**config.mk**
```make
export PLATFORM = asap7
export DESIGN_NAME = e3_mul_seq_flat
export DESIGN_NICKNAME = d
export VERILOG_FILES = /design/src/rtl/e3_pkg.sv /design/src/rtl/e3_mul_seq_if.sv /design/src/rtl/e3_digit_mac.sv /design/src/rtl/e3_mul_seq.sv /design/src/flat_wrapper.sv
export SDC_FILE = /design/constraint.sdc
export NUM_CORES = 1
export LEC_CHECK = 0
export BUFFER_PORTS_ARGS = -buffer_cell BUFx2_ASAP7_75t_R
export CORE_MARGIN = 1.5
export CORE_UTILIZATION = 55
export CORNER = BC
export DETAILED_ROUTE_END_ITERATION = 6
export GPL_ROUTABILITY_DRIVEN = 1
export GPL_TIMING_DRIVEN = 0
export PLACE_DENSITY_LB_ADDON = 0.25
export RECOVER_POWER = 100
export SKIP_CTS_REPAIR_TIMING = 1
export SLEW_MARGIN = 5
export SYNTH_ARGS = -nofsm -noshare
export SYNTH_HDL_FRONTEND = slang
export SYNTH_SLANG_ARGS = --single-unit
```
**constraint.sdc**
```tcl
# times in ps, capacitances in fF
create_clock -name clk -period 610 [get_ports clk]
set_input_delay 61 -clock clk [delete_from_list [all_inputs] [get_ports clk]]
set_output_delay 61 -clock clk [all_outputs]
set_load 2 [all_outputs]
```
**src/rtl/e3_pkg.sv**
```systemverilog
// rtl/e3_pkg.sv - shared state encoding, excess-3 constants and digit check for e3_mul_seq
package e3_pkg;

    typedef enum logic [1:0] {
        S_IDLE = 2'd0,
        S_CALC = 2'd1,
        S_FIN  = 2'd2
    } state_t;

    localparam int         E3_OFFSET = 3;
    localparam logic [3:0] E3_MIN    = 4'h3;
    localparam logic [3:0] E3_MAX    = 4'hC;

    function automatic logic e3_ok(input logic [3:0] d);
        return (d >= E3_MIN) && (d <= E3_MAX);
    endfunction

endpackage

```
**src/rtl/e3_mul_seq_if.sv**
```systemverilog
// rtl/e3_mul_seq_if.sv - request/result bundle for e3_mul_seq
interface e3_mul_seq_if #(parameter int DIGITS = 2);
    logic                  start;
    logic [4*DIGITS-1:0]   x;
    logic [3:0]            m;
    logic                  busy;
    logic                  done;
    logic [4*DIGITS+3:0]   y;
    logic                  err;

    modport master (output start, x, m, input busy, done, y, err);
    modport slave  (input start, x, m, output busy, done, y, err);
endinterface

```
**src/rtl/e3_digit_mac.sv**
```systemverilog
// rtl/e3_digit_mac.sv - one excess-3 digit multiply-accumulate step
// (x_d-3)*(m-3)+carry, split into an excess-3 result digit and a decimal carry.
module e3_digit_mac
    import e3_pkg::*;
(
    input  logic [3:0] i_xd,
    input  logic [3:0] i_md,
    input  logic [3:0] i_cin,
    output logic [3:0] o_yd,
    output logic [3:0] o_cout
);
    logic [3:0] w_xv;
    logic [3:0] w_mv;
    logic [7:0] w_p;

    always_comb begin
        w_xv   = i_xd - 4'(E3_OFFSET);
        w_mv   = i_md - 4'(E3_OFFSET);
        w_p    = ({4'd0, w_xv} * {4'd0, w_mv}) + {4'd0, i_cin};
        o_yd   = 4'(w_p % 8'd10) + E3_MIN;
        o_cout = 4'(w_p / 8'd10);
    end
endmodule

```
**src/rtl/e3_mul_seq.sv**
```systemverilog
// rtl/e3_mul_seq.sv - sequential excess-3 multi-digit by single-digit multiplier
// Optional input digit check enabled by defining E3_MUL_SEQ_CHK_EN.
module e3_mul_seq
    import e3_pkg::*;
#(
    parameter int DIGITS = 2
) (
    input  logic          clk,
    input  logic          rst,
    e3_mul_seq_if.slave   bus
);
    localparam int XW = 4 * DIGITS;
    localparam int YW = 4 * DIGITS + 4;
    localparam int IW = $clog2(DIGITS + 1);
    localparam logic [IW-1:0] LAST = IW'(DIGITS);

    state_t         r_state;
    state_t         w_next;
    logic [XW-1:0]  r_x;
    logic [3:0]     r_m;
    logic [3:0]     r_carry;
    logic [IW-1:0]  r_idx;
    logic [YW-1:0]  r_y;
    logic [3:0]     w_yd;
    logic [3:0]     w_cout;
    logic           w_accept;
    logic           w_bad;

    assign w_accept = (r_state == S_IDLE) && bus.start;

`ifdef E3_MUL_SEQ_CHK_EN
    logic r_err;

    always_comb begin
        w_bad = !e3_ok(bus.m);
        for (int i = 0; i < DIGITS; i++) begin
            if (!e3_ok(bus.x[4*i +: 4])) begin
                w_bad = 1'b1;
            end
        end
    end

    always_ff @(posedge clk) begin
        if (rst) begin
            r_err <= 1'b0;
        end else if (w_accept) begin
            r_err <= w_bad;
        end
    end

    assign bus.err = r_err;
`else
    assign w_bad   = 1'b0;
    assign bus.err = 1'b0;
`endif

    e3_digit_mac u_mac (
        .i_xd   (r_x[3:0]),
        .i_md   (r_m),
        .i_cin  (r_carry),
        .o_yd   (w_yd),
        .o_cout (w_cout)
    );

    always_ff @(posedge clk) begin
        if (rst) begin
            r_state <= S_IDLE;
        end else begin
            r_state <= w_next;
        end
    end

    // The final CALC step sees an E3 zero digit, so it emits carry+3 as the top digit.
    always_comb begin
        w_next = S_IDLE;
        case (r_state)
            S_IDLE: begin
                if (w_accept) begin
                    w_next = w_bad ? S_FIN : S_CALC;
                end else begin
                    w_next = S_IDLE;
                end
            end
            S_CALC: w_next = (r_idx == LAST) ? S_FIN : S_CALC;
            S_FIN:  w_next = S_IDLE;
            default: w_next = S_IDLE;
        endcase
    end

    always_comb begin
        bus.busy = (r_state != S_IDLE);
        bus.done = (r_state == S_FIN);
    end

    always_ff @(posedge clk) begin
        if (rst) begin
            r_x     <= '0;
            r_m     <= '0;
            r_carry <= '0;
            r_idx   <= '0;
            r_y     <= {(DIGITS+1){E3_MIN}};
        end else if (w_accept) begin
            r_x     <= bus.x;
            r_m     <= bus.m;
            r_carry <= '0;
            r_idx   <= '0;
            if (w_bad) begin
                r_y <= {(DIGITS+1){E3_MIN}};
            end
        end else if (r_state == S_CALC) begin
            // Result digits enter at the top and shift down, LS digit lands in [3:0].
            r_y     <= YW'({w_yd, r_y} >> 4);
            r_x     <= XW'({E3_MIN, r_x} >> 4);
            r_carry <= w_cout;
            r_idx   <= r_idx + IW'(1);
        end
    end

    assign bus.y = r_y;
endmodule

```
**src/flat_wrapper.sv**
```systemverilog
// flat-port wrapper written by rule: the top's interface ports become plain ports
module e3_mul_seq_flat import e3_pkg::*;
#(
    parameter int DIGITS = 2
)
  (clk, rst, bus_start, bus_x, bus_m, bus_busy, bus_done, bus_y, bus_err);
  e3_mul_seq_if #(.DIGITS(DIGITS)) bus_i ();
  input  logic clk;
  input  logic rst;
  input wire logic [$bits(bus_i.start)-1:0] bus_start;
  input wire logic [$bits(bus_i.x)-1:0] bus_x;
  input wire logic [$bits(bus_i.m)-1:0] bus_m;
  output wire logic [$bits(bus_i.busy)-1:0] bus_busy;
  output wire logic [$bits(bus_i.done)-1:0] bus_done;
  output wire logic [$bits(bus_i.y)-1:0] bus_y;
  output wire logic [$bits(bus_i.err)-1:0] bus_err;
  assign bus_i.start = bus_start;
  assign bus_i.x = bus_x;
  assign bus_i.m = bus_m;
  assign bus_busy = bus_i.busy;
  assign bus_done = bus_i.done;
  assign bus_y = bus_i.y;
  assign bus_err = bus_i.err;
  e3_mul_seq #(.DIGITS(DIGITS)) u_core (.clk(clk), .rst(rst), .bus(bus_i));
endmodule
```
Word level (Yosys, flattened, before mapping):

Index checks and enable logic that the tools add are counted.

* register bits after elaboration: 32
* output and inout bits: 15
* word-level logic and storage cells: 31

* $add $sub $neg: 5
* multipliers: 1
* divide/modulo/power cells: 2
* eq/ne operators: 3
* muxes and demuxes: 7
* bitwise logic cells: 1
* reduce and logical (&&, ||, !) cells: 6

Operators by type and width (count)
* $mux 12: 2
* $mux 8: 2
* $add 8x4->8: 1
* $div 8x4->8 const B: 1
* $mod 8x4->8 const B: 1
* $mul 4x4->8: 1
* $sub 4x2->4 const B: 2
* $add 4x2->4 const B: 1
* $eq 2x2->1 const B: 2
* $pmux 2 s2: 1
* $reduce_bool 2->1: 2
* $add 2x1->2 const B: 1
* $eq 2x1->1 const B: 1
* $logic_not 2->1: 1
* $mux 2: 1
* $reduce_and 2->1: 1
* $reduce_or 2->1: 1
* $logic_and 1x1->1: 1
* $mux 1: 1
* $not 1->1: 1

Longest topological paths before layout:

Gate-level depths: netlist of run 1.

* depth in word-level cells: 7
* mapped depth: 22
* mapped depth without buffers: 21

Hierarchy:

Synthesis of run 1 repeated with hierarchy kept, for this count alone.

* cell total of the unflattened synthesis: 393
* area total of the unflattened synthesis: 46.496 um^2

Modules (own cells, without submodules)
* e3_digit_mac: times used 1, cells an instance 233, area an instance 26.069 um^2
* e3_mul_seq: times used 1, cells an instance 160, area an instance 20.427 um^2

Least setup slack after synthesis of run 1:

No wires, ideal clock.

* path kind: flip-flop to flip-flop
* from: register u_core.r_m[1]
* to: register u_core.r_y[10] (netlist: u_core.bus.y[10])
* arrival time: 617.1 ps
* slack: -21.8 ps
* cell stages (with the launch flop): 22
* path buffers: 1
* cell sequence: DFFHQNx1 -> BUFx6f -> OAI21x1 -> XOR2x2 -> AND2x2 -> FAx1 -> INVx1 -> FAx1 -> FAx1 -> FAx1 -> FAx1 -> INVx1 -> XNOR2x2 -> XOR2x2 -> INVx1 -> OA211x2 -> AO22x1 -> OR4x2 -> AO21x1 -> OR4x1 -> AND4x1 -> NOR3x1

* cells in the longest elaborated chain, start to end: 7

Ends and longest elaborated chain
* start: declaration: line e3_mul_seq.sv:20 `logic [3:0] r_m;`
* start signal: assignment: line e3_mul_seq.sv:104 `r_m <= bus.m;`
* $sub 4x2->4: line e3_digit_mac.sv:18 `w_mv = i_md - 4'(E3_OFFSET);`
* $mul 4x4->8: line e3_digit_mac.sv:19 `w_p = ({4'd0, w_xv} * {4'd0, w_mv}) + {4'd0, i_cin};`
* $add 8x4->8: line e3_digit_mac.sv:19
* $mod 8x4->8: line e3_digit_mac.sv:20 `o_yd = 4'(w_p % 8'd10) + E3_MIN;`
* $add 4x2->4: line e3_digit_mac.sv:20
* $mux 12: line e3_mul_seq.sv:110 `end else if (r_state == S_CALC) begin`
* $mux 12: line e3_mul_seq.sv:102 `end else if (w_accept) begin`
* end signal: assignment: line e3_mul_seq.sv:101 `r_y <= {(DIGITS+1){E3_MIN}};`
* end signal: assignment: line e3_mul_seq.sv:108 `r_y <= {(DIGITS+1){E3_MIN}};`
* end signal: assignment: line e3_mul_seq.sv:112 `r_y <= YW'({w_yd, r_y} >> 4);`
* end: declaration: line e3_mul_seq.sv:23 `logic [YW-1:0] r_y;`

Every way passes these cells. The select of a mux whose other input is x is not followed.
A chain may end at the register's enable or synchronous reset.

Worst setup path after layout of run 1:

* from: register u_core.r_m[0]
* to: register u_core.r_y[10] (netlist: u_core.bus.y[10])

The elaborated chain is that of the path after synthesis.

==> metrics.md, run 1 <==
| Metric | Value |
|---|---|
| Hold Path Class | `in -> reg` |
| Most frequent cells in the layout | `47 x BUFx2, 38 x AO21x1, 37 x INVx1` |
| Final hold violation count | `0` |
| Vias in the first global route | `3113` |
| Share of cells above drive strength 1 | `0.435` |
| M3 Resource Use GR | `0.150` |
| Design Area, Final | `49.6 um2` |
| FF-to-FF setup slack | `12 ps` |
| Arr. time, crit path | `626 ps` |
| Hpwl dp | `641 um` |
| Critical Path Max Stage Delay | `59 ps` |
| Num CTS Buffers | `5` |
| Period minus WS final | `598 ps` |
| H-tree Lvls | `2` |
| Clk pwr share | `0.056` |
| Worst-path cell with the longest stage delay | `FAx1` |
| Net switching power | `0.382 mW` |
| Slew Limit Fails | `0` |
| Max Root-Sink Buffers | `2` |
| GPL Wtd Cong | `0.546` |
| DIE WIDTH | `11.8 um` |
| Slew HR | `0.725` |
| Maximum fanout along the worst path | `6` |
| Max-capacitance violation count | `0` |
| Largest net degree at the start of global routing | `11` |
| Initial Util | `0.564` |
| Worst path cell trace | `OAI21x1 > XOR2x2 > AND2x4 > FAx1 > INVx1 > FAx1 > FAx1 > FAx1 > BUFx3 > FAx1 > INVx1 > XNOR2x2 > XOR2x2 > INVx3 > OA211x2 > AO22x2 > OR4x2 > AO32x1 > AO221x1 > AND4x1 > NOR3x1` |
| Post-synthesis cell count | `359` |
| Ys async rst share | `0` |
| Fill cells | `415` |
| Netlist Area Pre-Place | `42.6 um2` |
| Port bufs | `28` |
| Cell-internal power | `0.434 mW` |
| Area growth, synth to finish | `16.5%` |
| GRT M4 Usage | `0.0237` |
| Dpl cell area | `46.6 um2` |
| Register area share after synthesis | `0.219` |
| WHS Endpoint | `u_core.r_x[7]` |
| Post-route setup TNS | `0 ps` |
| Yosys cell types | `42` |
| Multi-input logic area | `30.1 um2` |
| Number of inserted diodes | `0` |
| FF/Latch Area | `9.36 um2` |
| Rows | `32` |
| Initial drt markers | `82` |
| #FFs+latches synth | `32` |
| Cell repeated most along the worst path | `FAx1` |
| Clock insertion delay at the later pin of the skew report | `37 ps` |
| Total number of vias | `3482` |
| DRC | `0` |
| GR peak layer | `M2` |
| Max frequency | `1670 MHz` |
| Switching Fraction | `0.468` |
| Syn Nets | `382` |
| M2 usage | `0.162` |
| Ports | `30` |
| Routed Antenna Nets | `0` |
| Die height | `11.8 um` |
| Hold wc startpoint | `bus_x[7]` |
| CTS Sinks | `32` |
| Worst Reg-to-Reg Cells | `21` |
| Crit Reg-Reg Startpoint | `u_core.r_m[0]` |
| Pleak | `33.5 nW` |
| Final Cycle Share | `0.980` |
| Power Dens Cells | `16400 mW/mm2` |
| Worst Skew | `2.75 ps` |
| Buf+Inv Stages, Crit Path | `4` |
| First-pass GRT wire length | `1370 um` |
| Setup-failing EPs final | `0` |
| CTS tree | `built` |
| CTS Root Cell | `BUFx2` |
| # nets final | `440` |
| Synth Flop Type | `DFFHQNx1` |
| Top delay family on crit path | `adder cells` |
| Worst Tran Pin Value | `87.9 ps` |
| Part of the power in registers | `0.123` |
| Worst-case vdd ir drop | `0.00549 V` |
| Commonest non-fill, non-tap cell in the layout | `BUFx2` |
| Worst setup EP type | `register` |
| Worst path required time | `638 ps` |
| FF-to-FF End | `u_core.bus.y[10]` |
| Worst setup SP type | `register` |
| Status | `finished, final reports clean` |
| Finished Core Util | `0.656` |
| All-Layer GR Usage | `0.0722` |
| WL final | `831 um` |
| Combinational power share | `0.821` |
| Reg clk slew, reported paths | `22 ps` |
| Yosys warns | `1` |
| CORE AREA | `75.6 um2` |
| Total global routing overflow | `0` |
| First-pass iteration count of the detailed router | `5` |
| Unrepaired setup endpoints after global routing | `true` |
| Synthesized area per cell | `0.119 um2` |
| Via density | `7.22` |
| Kind of critical path | `reg -> reg` |
| Die area | `139 um2` |
| Hold Crit Depth | `3` |
| Routed len/inst | `1.72 um` |
| Power Total | `0.816 mW` |
## routing by layer
layer	share of wire	routed length, um
M3	0.51	420
M4	0.10	84
M5	0.019	16
M7	0	0
M6	0	0
M2	0.37	309
## power by group through the flow
| stage | registers [mW] | logic [mW] | clock network, mW |
|---|---|---|---|
| floorplan | 0.103 | 0.576 | 0 |
| global placement | 0.103 | 0.624 | 0 |
| detailed placement | 0.103 | 0.628 | 0 |
| CTS | 0.100 | 0.632 | 0.0465 |
| global route | 0.101 | 0.700 | 0.0488 |
| finish | 0.100 | 0.670 | 0.0458 |
## cells in the mapped netlist, types with 4 or more instances
cell	count	area [um2]
AND4x1	6	0.612
AO221x1	4	0.583
XNOR2x2	14	2.25
INVx1	40	1.75
NAND2x1	20	1.75
MAJx2	4	0.525
AOI21x1	6	0.700
OR2x2	5	0.437
AO22x1	9	1.18
NOR3x1	4	0.642
OA21x2	18	1.84
AO21x1	38	3.32
NOR2x1	6	0.525
AND2x2	17	1.49
OAI21x1	8	0.933
OR4x1	4	0.408
XOR2x2	5	0.802
FAx1	8	1.63
OR3x1	25	2.19
OA211x2	21	2.45
DFFHQNx1	32	9.33
AO32x1	6	0.700
BUFx2	14	1.02
AND3x1	19	1.66
## cell families (layout without fill, tap and decap cells)
kind of cell | after synthesis | after routing | synth area share
AO/OA/AOI/OAI | 123 | 123 | 0.329
XOR/XNOR | 19 | 19 | 0.0715
adder cells (fa/ha/maj) | 12 | 12 | 0.0507
flip-flops | 32 | 32 | 0.219
AND/OR/NAND/NOR | 112 | 112 | 0.249
other | 1 | 1 | 0.00103
buffers and inverters | 60 | 119 | 0.0794
## state kept, by name (all words and copies together) (netlist names)
name,flops
u_core.bus.y,12
u_core.r_carry,4
u_core.r_idx,2
u_core.r_m,4
u_core.r_state,2
u_core.r_x,8
## per-stage QoR
stage	hold WS, ps	worst slack (ps)	cells
floorplan	42.7	-2.59	359
global placement	44.4	-36.0	451
detailed placement	44.0	-37.4	451
CTS	37.5	-38.7	459
global route	36.8	-9.71	482
finish	38.0	12.2	482
## final cells by class
class | count | share of cell area
well taps | 64 | 0.0376
repair buffers | 52 | 0.0835
tie cells | 1 | 0.000882
clock buffers | 8 | 0.0126
plain buffers | 18 | 0.0329
flip-flops and latches | 32 | 0.189
multi-input cells | 266 | 0.606
inverters | 41 | 0.0376
## worst max-delay path by stage
stage / from / to / cells past startpoint
floorplan: u_core.r_m[1] / u_core.bus.y[10] / 21
detailed placement: u_core.r_m[0] / u_core.bus.y[10] / 20
global placement: u_core.r_m[0] / u_core.bus.y[10] / 20
CTS: u_core.r_m[0] / u_core.bus.y[10] / 20
finish: u_core.r_m[0] / u_core.bus.y[10] / 21
global route: u_core.r_m[0] / u_core.bus.y[10] / 21
## worst min-delay path, cell delays in order
cell	delay, ps
BUFx2	11
NAND2x1	8
AOI21x1	7
No activity file was read; power rests on OpenSTA's default activity.
==> run 2, diff against run 1 <==
--- a/config.mk
+++ b/config.mk
@@ -6,7 +6,7 @@
 export NUM_CORES = 1
 export LEC_CHECK = 0
 export BUFFER_PORTS_ARGS = -buffer_cell BUFx2_ASAP7_75t_R
-export CORE_MARGIN = 1.5
+export CORE_MARGIN = 0.75
 export CORE_UTILIZATION = 55
 export CORNER = BC
 export DETAILED_ROUTE_END_ITERATION = 6
==> metrics.md, run 2 (synthesis results as in run 1) <==
| Metric | Value |
|---|---|
| Commonest non-fill, non-tap cell in the layout | `BUFx2 (unchanged)` |
| Max frequency | `1620 MHz (was 1670 MHz)` |
| Slew Limit Fails | `0 (unchanged)` |
| Arr. time, crit path | `647 ps (was 626 ps)` |
| Period minus WS final | `618 ps (was 598 ps)` |
| FF/Latch Area | `9.36 um2 (unchanged)` |
| First-pass iteration count of the detailed router | `2 (was 5)` |
| All-Layer GR Usage | `0.0891 (was 0.0722)` |
| Switching Fraction | `0.469 (was 0.468)` |
| Buf+Inv Stages, Crit Path | `4 (unchanged)` |
| # nets final | `435 (was 440)` |
| Max Root-Sink Buffers | `2 (unchanged)` |
| First-pass GRT wire length | `1310 um (was 1370 um)` |
| Violated checks | `negative setup slack` |
| Area growth, synth to finish | `14.7% (was 16.5%)` |
| Net switching power | `0.389 mW (was 0.382 mW)` |
| Setup-failing EPs final | `2 (was 0)` |
| Hold Path Class | `in -> reg (unchanged)` |
| CORE AREA | `75.6 um2 (unchanged)` |
| Multi-input logic area | `29.9 um2 (was 30.1 um2)` |
| Pleak | `32.4 nW (was 33.5 nW)` |
| Routed len/inst | `1.69 um (was 1.72 um)` |
| Total global routing overflow | `0 (unchanged)` |
| WL final | `807 um (was 831 um)` |
| Max-capacitance violation count | `0 (unchanged)` |
| Final hold violation count | `0 (unchanged)` |
| Worst path required time | `639 ps (was 638 ps)` |
| Worst path cell trace | `OAI21x1 > XOR2x2 > AND2x4 > FAx1 > INVx1 > FAx1 > FAx1 > FAx1 > BUFx3 > FAx1 > INVx1 > XNOR2x2 > XOR2x2 > INVx3 > OA211x2 > AO22x2 > OR4x2 > AO32x1 > AO221x1 > AND4x1 > NOR3x1 (unchanged)` |
| GPL Wtd Cong | `0.543 (was 0.546)` |
| Max reg flops | `12 (unchanged)` |
| Part of the power in registers | `0.121 (was 0.123)` |
| Via density | `7.24 (was 7.22)` |
| Pre-CTS WS | `-34.3 ps (was -37.4 ps)` |
| Clock insertion delay at the later pin of the skew report | `37 ps (about the same)` |
| Hpwl dp | `614 um (was 641 um)` |
| Total number of vias | `3452 (was 3482)` |
| Combinational power share | `0.824 (was 0.821)` |
| Critical Path Max Stage Delay | `59 ps (about the same)` |
| Rows | `32 (unchanged)` |
| Clk pwr share | `0.055 (was 0.056)` |
| Slew HR | `0.726 (was 0.725)` |
| Power Dens Cells | `17000 mW/mm2 (was 16400 mW/mm2)` |
| Ports | `30 (unchanged)` |
| Top delay family on crit path | `adder cells (unchanged)` |
| Maximum fanout along the worst path | `6 (unchanged)` |
| CTS Sinks | `32 (unchanged)` |
| Unrepaired setup endpoints after global routing | `true (unchanged)` |
| Worst-case vdd ir drop | `0.00562 V (was 0.00549 V)` |
| Worst setup SP type | `register (unchanged)` |
| Final WS setup | `-7.82 ps (was 12.2 ps)` |
| Die area | `106 um2 (was 139 um2)` |
| Worst setup EP type | `register (unchanged)` |
| Fill cells | `442 (was 415)` |
| Worst-path cell with the longest stage delay | `FAx1 (unchanged)` |
| Final Cycle Share | `1.01 (was 0.980)` |
| Worst Tran Pin Value | `87.7 ps (was 87.9 ps)` |
| Number of inserted diodes | `0 (unchanged)` |
| Port bufs | `28 (unchanged)` |
| Vias in the first global route | `3035 (was 3113)` |
| Num CTS Buffers | `5 (unchanged)` |
| Most frequent cells in the layout | `48 x BUFx2, 39 x INVx1, 38 x AO21x1 (was 47 x BUFx2, 38 x AO21x1, 37 x INVx1)` |
| Die height | `10.3 um (was 11.8 um)` |
| Initial drt markers | `95 (was 82)` |
| Dpl cells | `451 (unchanged)` |
| DRC | `0 (unchanged)` |
| Finished Core Util | `0.647 (was 0.656)` |
| Status | `finished, violations left (was finished, final reports clean)` |
| Kind of critical path | `reg -> reg (unchanged)` |
| DIE WIDTH | `10.3 um (was 11.8 um)` |
| Hold_ws | `37.7 ps (was 38.0 ps)` |
| Worst Skew | `3.21 ps (was 2.75 ps)` |
| Initial Util | `0.564 (unchanged)` |
| CTS tree | `built (unchanged)` |
| Routed Antenna Nets | `0 (unchanged)` |
| Reg clk slew, reported paths | `22 ps (about the same)` |
| H-tree Lvls | `2 (unchanged)` |
| Share of cells above drive strength 1 | `0.416 (was 0.435)` |
| Cell repeated most along the worst path | `FAx1 (unchanged)` |
| CTS Root Cell | `BUFx2 (unchanged)` |
| Fin cells | `477 (was 482)` |
| Cell-internal power | `0.441 mW (was 0.434 mW)` |
| Largest net degree at the start of global routing | `11 (unchanged)` |
-- run 2: cell count changes in the layout (fill, tap and decap cells not counted), sizes merged --
cell	previous run	this run
BUF	78	73
-- run 2: worst paths after layout --
check	start	to	slack, ps	cells after the start
setup / recovery	u_core.r_m[0]	u_core.bus.y[10]	-8	21
hold / removal	bus_x[7]	u_core.r_x[7]	38	3
setup reg to reg	u_core.r_m[0]	u_core.bus.y[10]	-8	21
hold reg to reg	u_core.r_x[7]	u_core.r_x[7]	46	2
-- run 2: metal layers --
layer	GRT usage	up-vias	routed length, um
M7	0	-	0
M6	0	0	0
M5	0.0172	0	14
M4	0.0187	22	58
M3	0.187	175	421
M2	0.206	1878	313
M1	-	1377	-
-- run 2: stage by stage --
stage | setup TNS (ps) | total power, mW | instance area [um2]
6_report | -10.7 | 0.829 | 48.9
5_1_grt | -84.3 | 0.860 | 48.9
4_1_cts | -106 | 0.780 | 47.2
3_5_place_dp | -115 | 0.733 | 46.6
3_3_place_gp | -121 | 0.727 | 46.6
2_1_floorplan | -3.66 | 0.679 | 42.7
-- run 2: tightest hold or removal path: stages --
cell     delay, ps
BUFx2           11
NAND2x1          8
AOI21x1          7
-- run 2: power by group through the flow --
stage	Clock, mW	Sequential [mW]	Combinational (mW)
floorplan	0	0.103	0.576
global placement	0	0.103	0.624
detailed placement	0	0.103	0.630
CTS	0.0459	0.100	0.634
global route	0.0481	0.101	0.711
finish	0.0460	0.100	0.683
-- run 2: area by class of cell --
cell class	instances	area share
Sequential cell	32	0.192
Timing Repair Buffer	47	0.0758
Clock buffer	8	0.0128
Multi-Input combinational cell	266	0.612
Buffer	18	0.0307
Tap cell	64	0.0382
Inverter	41	0.0376
Tie cell	1	0.000895
==> run 3, diff against run 2 <==
--- a/config.mk
+++ b/config.mk
@@ -5,6 +5,7 @@
 export SDC_FILE = /design/constraint.sdc
 export NUM_CORES = 1
 export LEC_CHECK = 0
+export ABC_CLOCK_PERIOD_IN_PS = 610
 export BUFFER_PORTS_ARGS = -buffer_cell BUFx2_ASAP7_75t_R
 export CORE_MARGIN = 0.75
 export CORE_UTILIZATION = 55
@@ -12,7 +13,7 @@
 export DETAILED_ROUTE_END_ITERATION = 6
 export GPL_ROUTABILITY_DRIVEN = 1
 export GPL_TIMING_DRIVEN = 0
-export PLACE_DENSITY_LB_ADDON = 0.25
+export PLACE_DENSITY = 0.79
 export RECOVER_POWER = 100
 export SKIP_CTS_REPAIR_TIMING = 1
 export SLEW_MARGIN = 5
==> metrics.md, run 3 (synthesis results as in run 1) <==
| Metric | Value |
|---|---|
| Hpwl dp | `617 um (was 614 um)` |
| Unrepaired setup endpoints after global routing | `true (unchanged)` |
| WL final | `808 um (was 807 um)` |
| Routed Antenna Nets | `0 (unchanged)` |
| Maximum fanout along the worst path | `6 (unchanged)` |
| GRT M4 Usage | `0.0157 (was 0.0187)` |
| Total number of vias | `3439 (was 3452)` |
| Ports | `30 (unchanged)` |
| Clock insertion delay at the later pin of the skew report | `38 ps (was 37 ps)` |
| Pre-CTS WS | `-40.4 ps (was -34.3 ps)` |
| First-pass GRT wire length | `1310 um (about the same)` |
| GR peak layer | `M2 (unchanged)` |
| Final WS setup | `-10.6 ps (was -7.82 ps)` |
| Port bufs | `28 (unchanged)` |
| Slew Limit Fails | `0 (unchanged)` |
| GPL Wtd Cong | `0.557 (was 0.543)` |
| Most frequent cells in the layout | `46 x BUFx2, 38 x INVx1, 38 x AO21x1 (was 48 x BUFx2, 39 x INVx1, 38 x AO21x1)` |
| DIE WIDTH | `10.3 um (unchanged)` |
| Worst Tran Pin Value | `87.9 ps (was 87.7 ps)` |
| Area growth, synth to finish | `16.1% (was 14.7%)` |
| Final Cycle Share | `1.02 (was 1.01)` |
| Fin cells | `478 (was 477)` |
| Slew HR | `0.725 (was 0.726)` |
| # nets final | `436 (was 435)` |
| Violated checks | `negative setup slack (unchanged)` |
| Num CTS Buffers | `5 (unchanged)` |
| CTS Root Cell | `BUFx2 (unchanged)` |
| H-tree Lvls | `2 (unchanged)` |
| Worst-case vdd ir drop | `0.00607 V (was 0.00562 V)` |
| Pleak | `33.1 nW (was 32.4 nW)` |
| Rows | `32 (unchanged)` |
| Setup-failing EPs final | `2 (unchanged)` |
| CORE AREA | `75.6 um2 (unchanged)` |
| CTS Sinks | `32 (unchanged)` |
| Worst setup SP type | `register (unchanged)` |
| All-Layer GR Usage | `0.0897 (was 0.0891)` |
| Max-capacitance violation count | `0 (unchanged)` |
| Initial Util | `0.564 (unchanged)` |
| Arr. time, crit path | `649 ps (was 647 ps)` |
| Dpl cells | `451 (unchanged)` |
| Initial drt markers | `114 (was 95)` |
| Die area | `106 um2 (unchanged)` |
| Hold Path Class | `in -> reg (unchanged)` |
| CTS tree | `built (unchanged)` |
| Worst path required time | `639 ps (about the same)` |
| Max frequency | `1610 MHz (was 1620 MHz)` |
| M3 Resource Use GR | `0.192 (was 0.187)` |
| Via density | `7.19 (was 7.24)` |
| M2 usage | `0.205 (was 0.206)` |
| Worst Skew | `2.97 ps (was 3.21 ps)` |
| Kind of critical path | `reg -> reg (unchanged)` |
| First-pass iteration count of the detailed router | `5 (was 2)` |
| Final hold violation count | `0 (unchanged)` |
| Period minus WS final | `621 ps (was 618 ps)` |
| DRC | `0 (unchanged)` |
| Largest net degree at the start of global routing | `12 (was 11)` |
| Die height | `10.3 um (unchanged)` |
| Power Dens Cells | `17400 mW/mm2 (was 17000 mW/mm2)` |
| Worst setup EP type | `register (unchanged)` |
| Routed len/inst | `1.69 um (about the same)` |
| Share of cells above drive strength 1 | `0.418 (was 0.416)` |
| Total global routing overflow | `0 (unchanged)` |
| Number of inserted diodes | `0 (unchanged)` |
| Max Root-Sink Buffers | `2 (unchanged)` |
| Commonest non-fill, non-tap cell in the layout | `BUFx2 (unchanged)` |
| Status | `finished, violations left (unchanged)` |
| Vias in the first global route | `3103 (was 3035)` |
| Reg clk slew, reported paths | `24 ps (was 22 ps)` |
| Max reg flops | `12 (unchanged)` |
## run 3: layout make-up
| class | instances | area (um2) |
|---|---|---|
| Tap cell | 64 | 1.87 |
| Clock buffer | 7 | 1.04 |
| Inverter | 41 | 1.85 |
| Sequential cell | 32 | 9.36 |
| Buffer | 19 | 1.59 |
| Tie cell | 1 | 0.0437 |
| Clock inverter | 1 | 0.0729 |
| Fill cell | 430 | 26.1 |
| Multi-Input combinational cell | 266 | 29.9 |
| Timing Repair Buffer | 47 | 3.70 |
## run 3: through the flow
stage,hold WS (ps),utilization,area (um2),setup TNS [ps],total power [mW]
2_1_floorplan,42.7,-,42.7,-3.66,0.679
3_3_place_gp,44.7,0.617,46.6,-123,0.728
3_5_place_dp,44.7,0.617,46.6,-143,0.735
4_1_cts,36.3,0.631,47.7,-134,0.811
5_1_grt,36.0,0.654,49.4,-83.6,0.894
6_report,36.5,0.654,49.4,-16.0,0.859
## run 3: final timing paths
kind	start	end	slack (ps)	depth (start not counted)
min reg2reg	u_core.r_x[7]	u_core.r_x[7]	45	2
min	bus_x[6]	u_core.r_x[6]	36	3
max reg2reg	u_core.r_m[1]	u_core.bus.y[10]	-11	22
max	u_core.r_m[1]	u_core.bus.y[10]	-11	22
## run 3: worst max-delay path: stages, from the launching register on
cell      delay (ps)
DFFHQNx1          41
BUFx6f            17
OAI21x1           21
XOR2x2            30
AND2x4            17
FAx1              46
INVx1             14
FAx1              50
FAx1              58
FAx1              27
BUFx3             21
FAx1              13
INVx1             14
XNOR2x2           27
XOR2x2            31
INVx3              9
OA211x2           31
AO22x2            20
OR4x2             36
AO21x1            22
OR4x1             33
AND4x1            19
NOR3x1             9
## run 3: report_power, final
group	internal, mW	switching, mW	total [mW]
registers	0.0945	0.00565	0.100
logic	0.327	0.357	0.684
clock network	0.0447	0.0298	0.0745
total	0.467	0.392	0.859
## run 3: routing by layer
layer	up-vias	routed length [um]
M1	1379	-
M2	1879	312
M3	161	422
M4	20	58
M5	0	14
M6	0	0
M7	-	0
